[src/rtl/op_trans_pkg.sv]
// rtl/op_trans_pkg.sv - shared state enum and sizing helper for the streaming transpose
package op_trans_pkg;

    typedef enum logic {
        FILL  = 1'b0,
        DRAIN = 1'b1
    } trans_state_e;

    // Counter width that stays at least one bit for degenerate 1-deep dimensions
    function automatic int clog2_min1(input int n);
        return (n <= 1) ? 1 : $clog2(n);
    endfunction

endpackage

[src/rtl/transpose_stream_bank.sv]
// rtl/transpose_stream_bank.sv - ROWS x COLS element store with row write port and column read mux
module transpose_stream_bank
    import op_trans_pkg::*;
#(
    parameter int DATA_WIDTH = 8,
    parameter int ROWS       = 4,
    parameter int COLS       = 4,
    parameter int WR_W       = clog2_min1(ROWS),
    parameter int RD_W       = clog2_min1(COLS)
) (
    input  logic                       clk_p,
    input  logic                       wr_en,
    input  logic [WR_W-1:0]            wr_row,
    input  logic [COLS*DATA_WIDTH-1:0] wr_data,
    input  logic [RD_W-1:0]            rd_col,
    output logic [ROWS*DATA_WIDTH-1:0] rd_data
);

    // Storage is deliberately left unreset; a reset only discards the tile in flight
    logic [COLS*DATA_WIDTH-1:0] mem [ROWS];

    always_ff @(posedge clk_p) begin
        if (wr_en) begin
            mem[wr_row] <= wr_data;
        end
    end

    always_comb begin
        rd_data = '0;
        for (int r = 0; r < ROWS; r++) begin
            rd_data[r*DATA_WIDTH +: DATA_WIDTH] = mem[r][rd_col*DATA_WIDTH +: DATA_WIDTH];
        end
    end

endmodule

[src/rtl/transpose_stream.sv]
// rtl/transpose_stream.sv - row-in/column-out tile transpose; TRANSPOSE_STREAM_PINGPONG_EN selects two banks
module transpose_stream
    import op_trans_pkg::*;
#(
    parameter int DATA_WIDTH = 8,
    parameter int ROWS       = 4,
    parameter int COLS       = 4
) (
    input  logic                       clk_p,
    input  logic                       rst_n,
    input  logic                       in_valid,
    output logic                       in_ready,
    input  logic [COLS*DATA_WIDTH-1:0] in_row,
    output logic                       out_valid,
    input  logic                       out_ready,
    output logic [ROWS*DATA_WIDTH-1:0] out_col,
    output logic                       out_last
);

    localparam int WR_W = clog2_min1(ROWS);
    localparam int RD_W = clog2_min1(COLS);

    logic [WR_W-1:0] wr_cnt;
    logic [RD_W-1:0] rd_cnt;
    logic            in_fire;
    logic            out_fire;
    logic            wr_last;
    logic            rd_last;

    assign in_fire  = in_valid && in_ready;
    assign out_fire = out_valid && out_ready;
    assign wr_last  = (wr_cnt == WR_W'(ROWS - 1));
    assign rd_last  = (rd_cnt == RD_W'(COLS - 1));
    assign out_last = out_valid && rd_last;

    always_ff @(posedge clk_p or negedge rst_n) begin
        if (!rst_n) begin
            wr_cnt <= '0;
            rd_cnt <= '0;
        end else begin
            if (in_fire) begin
                wr_cnt <= wr_last ? '0 : wr_cnt + 1'b1;
            end
            if (out_fire) begin
                rd_cnt <= rd_last ? '0 : rd_cnt + 1'b1;
            end
        end
    end

`ifdef TRANSPOSE_STREAM_PINGPONG_EN

    logic                       wr_bank;
    logic                       rd_bank;
    logic [1:0]                 full;
    logic [1:0]                 full_nxt;
    logic [ROWS*DATA_WIDTH-1:0] bank_col [2];

    assign in_ready  = !full[wr_bank];
    assign out_valid = full[rd_bank];
    assign out_col   = bank_col[rd_bank];

    // A bank cannot be written and drained at once, so the set and clear never collide
    always_comb begin
        full_nxt = full;
        if (out_fire && rd_last) begin
            full_nxt[rd_bank] = 1'b0;
        end
        if (in_fire && wr_last) begin
            full_nxt[wr_bank] = 1'b1;
        end
    end

    always_ff @(posedge clk_p or negedge rst_n) begin
        if (!rst_n) begin
            full    <= '0;
            wr_bank <= 1'b0;
            rd_bank <= 1'b0;
        end else begin
            full <= full_nxt;
            if (in_fire && wr_last) begin
                wr_bank <= ~wr_bank;
            end
            if (out_fire && rd_last) begin
                rd_bank <= ~rd_bank;
            end
        end
    end

    for (genvar b = 0; b < 2; b++) begin : g_bank
        transpose_stream_bank #(
            .DATA_WIDTH (DATA_WIDTH),
            .ROWS       (ROWS),
            .COLS       (COLS)
        ) u_bank (
            .clk_p   (clk_p),
            .wr_en   (in_fire && (wr_bank == 1'(b))),
            .wr_row  (wr_cnt),
            .wr_data (in_row),
            .rd_col  (rd_cnt),
            .rd_data (bank_col[b])
        );
    end

`else

    trans_state_e state;
    trans_state_e state_nxt;

    always_ff @(posedge clk_p or negedge rst_n) begin
        if (!rst_n) begin
            state <= FILL;
        end else begin
            state <= state_nxt;
        end
    end

    always_comb begin
        state_nxt = state;
        in_ready  = 1'b0;
        out_valid = 1'b0;
        case (state)
            FILL: begin
                in_ready = 1'b1;
                if (in_valid && wr_last) begin
                    state_nxt = DRAIN;
                end
            end
            DRAIN: begin
                out_valid = 1'b1;
                if (out_ready && rd_last) begin
                    state_nxt = FILL;
                end
            end
            default: state_nxt = FILL;
        endcase
    end

    transpose_stream_bank #(
        .DATA_WIDTH (DATA_WIDTH),
        .ROWS       (ROWS),
        .COLS       (COLS)
    ) u_bank (
        .clk_p   (clk_p),
        .wr_en   (in_fire),
        .wr_row  (wr_cnt),
        .wr_data (in_row),
        .rd_col  (rd_cnt),
        .rd_data (out_col)
    );

`endif

endmodule

[config.mk]
export PLATFORM = asap7
export DESIGN_NAME = transpose_stream
export DESIGN_NICKNAME = d
export VERILOG_FILES = /design/src/rtl/op_trans_pkg.sv /design/src/rtl/transpose_stream_bank.sv /design/src/rtl/transpose_stream.sv
export SDC_FILE = /design/constraint.sdc
export NUM_CORES = 1
export LEC_CHECK = 0
export ABC_CLOCK_PERIOD_IN_PS = 315
export BUFFER_PORTS_ARGS = -buffer_cell BUFx2_ASAP7_75t_R
export CELL_PAD_IN_SITES_DETAIL_PLACEMENT = 2
export CELL_PAD_IN_SITES_GLOBAL_PLACEMENT = 2
export CORE_UTILIZATION = 35
export CORNER = BC
export CTS_CLUSTER_DIAMETER = 15
export DETAILED_ROUTE_END_ITERATION = 7
export GPL_TIMING_DRIVEN = 0
export MAX_ROUTING_LAYER = M5
export PLACE_DENSITY = 0.76
export SYNTH_ARGS = -nofsm -noshare
export SYNTH_HDL_FRONTEND = slang
export SYNTH_SLANG_ARGS = --single-unit
[constraint.sdc]
# times in ps, capacitances in fF
create_clock -name clk_p -period 315 [get_ports clk_p]
set_input_delay 15.75 -clock clk_p [delete_from_list [all_inputs] [get_ports clk_p]]
set_output_delay 15.75 -clock clk_p [all_outputs]
set_load 1 [all_outputs]
# After elaboration in Yosys (flattened, before gate mapping)
# Memory sizes are Yosys's and may differ from the RTL's.
# Cells that the tools add are included.
dict set report op_classes {
  n_shift 4
  n_addsub 2
  bitwise_logic 1
  reduce_logical 5
  eq_ne 2
  mux 9
}
# operator n
set op_table {}
lappend op_table {{indexed part select 32 x 6 -> 8 bit} 4}
lappend op_table {{two-way mux 1 bit} 6}
lappend op_table {{logical AND 1 bit} 5}
lappend op_table {{adder 2 x 1 -> 2 bit, second input constant} 2}
lappend op_table {{== test 2 bit, second input constant} 2}
lappend op_table {{two-way mux 2 bit} 2}
lappend op_table {{case mux 1 bit (2 select lines)} 1}
lappend op_table {{inverter 1 bit} 1}
dict set report word_totals {
  wordCells 27
  output_inout_bits 35
  register_bits 5
  ram_bits 128
  memories 1
}
# name depth word_bits rd rd_ports_with_merged_regs wr line
set memory_table {}
lappend memory_table {u_bank.mem 4 32 4 0 1 transpose_stream_bank.sv:20} ;# logic [COLS*DATA_WIDTH-1:0] mem [ROWS];

# Depth between registers and ports, before layout
dict set report depth {
  ltp_word 4
  depth_mapped 6
  mapped_depth_nobuf 3
}

# By module
# From an unflattened synthesis, not the netlist that was laid out.
dict set report hier_totals {
  cells_unflattened 752
  area_unflattened_um2 91.723
}
# mod area_each_um2 instances cells_per_inst
set modules_own_cells {}
lappend modules_own_cells {transpose_stream_bank 88.049 1 729}
lappend modules_own_cells {transpose_stream 3.674 1 23}

# Worst setup path before layout
# OpenSTA, ideal clock, no wires.
dict set report synth_path {
  path_type {reg-to-reg}
  start {reg state}
  end {mem u_bank.mem[3][10] (netlist name)}
  synth_period_minus_slack_ps 167.5
  required_time_ps 299.8
  path_buffers 2
  arrival_time_ps 152.3
  setup_ps 15.2
  path_stages_with_launch 6
  setup_slack_ps 147.5
  cell_sequence {DFFASRHQNx1 AND2x2 BUFx3 BUFx2 AND3x1 AO21x1}
}
dict set report synth_via {
  elab_chain_cells 4
}
# element line
set synth_rtl {}
lappend synth_rtl {{start, declared} transpose_stream.sv:106} ;# trans_state_e state;
lappend synth_rtl {{start signal, assigned} transpose_stream.sv:113} ;# state <= state_nxt;
lappend synth_rtl {{two-way mux 1 bit} transpose_stream.sv:121} ;# case (state)
lappend synth_rtl {{logical AND 1 bit} transpose_stream.sv:30} ;# assign in_fire = in_valid && in_ready;
lappend synth_rtl {{two-way mux 1 bit} transpose_stream_bank.sv:23} ;# if (wr_en) begin
lappend synth_rtl {{two-way mux 1 bit (not written as such)} transpose_stream_bank.sv:24} ;# mem[wr_row] <= wr_data;
lappend synth_rtl {{end, declared} transpose_stream_bank.sv:20}
# No other way between the ends.

# Worst setup path after layout
dict set report layout_path {
  start {reg rd_cnt[1]}
  end {out out_col[16]}
}
dict set report layout_via {
  elab_chain_cells 1
}
# element line
set layout_rtl {}
lappend layout_rtl {{start, declared} transpose_stream.sv:24} ;# logic [RD_W-1:0] rd_cnt;
lappend layout_rtl {{start signal, assigned} transpose_stream.sv:45} ;# rd_cnt <= rd_last ? '0 : rd_cnt + 1'b1;
lappend layout_rtl {{indexed part select 32 x 6 -> 8 bit} transpose_stream_bank.sv:31} ;# rd_data[r*DATA_WIDTH +: DATA_WIDTH] = mem[r][rd_col*DATA_WIDTH +: DATA_WIDTH];
lappend layout_rtl {{end, declared} transpose_stream.sv:16} ;# output logic [ROWS*DATA_WIDTH-1:0] out_col,
# No other way between the ends.

==> summary.txt <==
Run status
  – Run status: finished clean

Place
  – Setup WS pre-CTS: 120 ps
  – Final GP Congestion: 0.643
  – HPWL Detailed: 2070 um
  – Input/output buffers: 70

Setup path
  – Worst r2r dst: u_bank.mem[0][14]
  – Largest stage delay, worst path: 59 ps
  – Worst-path fanout max: 10
  – Critical path origin: rd_cnt[1]
  – Cells along the critical path: INVx1 > BUFx2 > OA211x2 > AO21x1 > BUFx2
  – Worst R2R Path Depth: 6
  – Critical path capture point type: output port
  – Flop2flop setup slack: 116 ps
  – Data arrival time of the critical path: 246 ps
  – Worst EP required: 299 ps
  – CP most frequent cell: BUFx2
  – Crit path launch type: register
  – Crit Path Class: register to output port
  – Slowest-stage cell, CP: DFFASRHQNx1
  – Reg-to-reg startpoint: state

Timing
  – Setup WS post-layout: 53.0 ps
  – Max Clock Skew: 3.23 ps
  – Pins Over Slew Limit: 0
  – Final setup viols: 0
  – RSZ-0062 raised after global routing: no
  – Final Hold Vio Count: 0
  – Max Clock Freq: 3.82 GHz
  – Fin crit share: 83.2%
  – Slew @ Worst Pin: 57.7 ps
  – Slew HR: 82.0%
  – Hold WS: 1.84 ps
  – Total negative setup slack: 0 ps
  – Tmin final: 262 ps

Floorplan
  – Die area: 323 um^2
  – Overall die width: 18.0 um
  – I/O pins: 71
  – Die Y-Extent: 18.0 um
  – Num rows: 58
  – Initial Utilization: 35.8%
  – Core Region: 249 um^2

Route
  – Wire per inst: 2.67 um
  – Vias per inst: 6.94
  – Routed wl M3: 1420 um
  – DRT iter0 DRCs: 132
  – Drt pass-1 iters: 4
  – Drt drc: 0
  – DRT M2 WL: 1230 um
  – DR vias: 7,331
  – M4 WL post-DR: 124 um
  – Routed WL: 2820 um
  – Antenna Nets Post-Route: 0

Finish
  – Ant. Diodes: 0
  – Util after Layout: 44.0%
  – P&R area growth vs syn: 23.0%
  – Fin nets: 964
  – Share of cells above drive strength 1: 32.7%

Yosys
  – Flops & latches, synth: 133
  – Top-count cell post-synth: AO21x1
  – Synth area leaders: DFFHQNx1 (42%), AO21x1 (19%), AND3x1 (6.4%)
  – Synth top area share: 41.8%
  – Synth Instances: 747
  – Netlist cell types: 23
  – Most used DFF post-synth: DFFHQNx1
  – Sequential element share of the synthesized area: 44.0%
  – Leading area contributor after synthesis: DFFHQNx1
  – Synthesis Warnings: 1
  – Commonest cells in the netlist: AO21x1 (190), DFFHQNx1 (128), INVx1 (118)
  – Async S/R FF share, synth: 3.76%
  – Synth Area per Inst: 0.119 um^2
  – Mapped Area: 89.2 um^2

Clocking
  – Htree depth: 4
  – Root Buffer: BUFx4
  – Clock Sinks: 133
  – Post-CTS resize count: 0
  – TritonCTS clock tree: done
  – Clock buffer depth: 2
  – Reg clk slew, reported paths: 12 ps
  – Clock Latency Late Sink: 62 ps
  – Inserted Clock Buffers: 17

GRT
  – Largest net degree at the start of global routing: 17
  – Vias in the first global route: 7,196
  – First-pass GRT wire length: 4190 um
  – Gr ovfl total: 0
  – GRT Overall Usage: 13.9%

Power
  – Leak: 65.2 nW
  – VDD IR max: 0.00781 V
  – PD cells: 36,600 nW/um^2

Hold path
  – Hold Path Stages: 5
  – Hold Path End: rd_cnt[0]
  – Hold path start: out_ready
  – Hold Crit Class: input port to register

Job
  – Max-cap viol count: 0
## layout by cell type (no fill, tap or decap), drive strengths merged
master     instances
DFFHQN           128
OR2                2
AND4              33
AO21             190
INV              127
TIEHI              5
AND2              17
OA211             32
NAND2             36
OA21               3
AND3              65
NOR2              48
DFFASRHQN          5
XNOR2              2
BUF              242
OAI21              1
OR4                1
AO32               1
OR3                3
## layout make-up
type | count | area [um^2]
clock inverter | 8 | 0.714
inverter | 119 | 5.22
multi-input combinational | 434 | 39.7
tie | 5 | 0.219
timing repair buffer | 158 | 11.5
clock buffer | 24 | 4.77
buffer | 60 | 5.06
tap | 116 | 3.38
fill | 1688 | 140
sequential | 133 | 39.2
## worst max-delay path by stage
stage	slack [ps]	depth (start not counted)	endpoint
final	53	5	out_col[16]
after global routing	42	5	out_col[29]
after CTS	52	5	out_col[29]
after detailed placement	120	5	out_col[29]
after global placement	119	5	out_col[30]
after floorplan	148	5	u_bank.mem[3][10]
## power by group
group          internal [mW]  leakage (nW)  switching (mW)
clock network          0.437          5.06           0.284
registers               1.20          20.7           0.174
logic                  0.944          39.4           0.970
## logic make-up (layout without fill, tap and decap cells)
family / Yosys count / count (layout) / share of synthesized area [%]
other: 1 / 5 / 0.0490
DFF: 133 / 133 / 44.0
buffers and inverters: 179 / 369 / 11.5
xor gates and xnor gates: 2 / 2 / 0.360
AOI/OAI and AO/OA: 227 / 227 / 23.4
and+or+nand+nor: 205 / 205 / 20.7
## metrics by stage
stage	cell area (um^2)	cells	total power, mW
finish	110	1057	4.01
global route	110	1057	4.14
CTS	110	1055	4.01
detailed placement	97.9	937	3.23
global placement	97.9	937	3.20
floorplan	89.4	751	2.79
## metal layers
metal  share of wire, %  track usage [%]
M7                    0                -
M6                    0                -
M5                  1.5             1.84
M4                  4.4             1.98
M3                   50             22.6
M2                   44             25.1
## flip-flops by register name (all words and copies together), names as in the netlist
register    cells
u_bank.mem    128
rd_cnt          2
wr_cnt          2
state           1
## worst max-delay path, delay by kind of cell (launching register included)
family | cells | cell delay (ps)
compound gates | 2 | 54
buf+inv | 3 | 67
flops | 1 | 59
## what timing repair did
item	4_1_cts	5_1_grt
setup buffers	0	0
hold endpoints to repair	135	2
hold buffers	86	2
No activity file was read; power rests on OpenSTA's default activity.
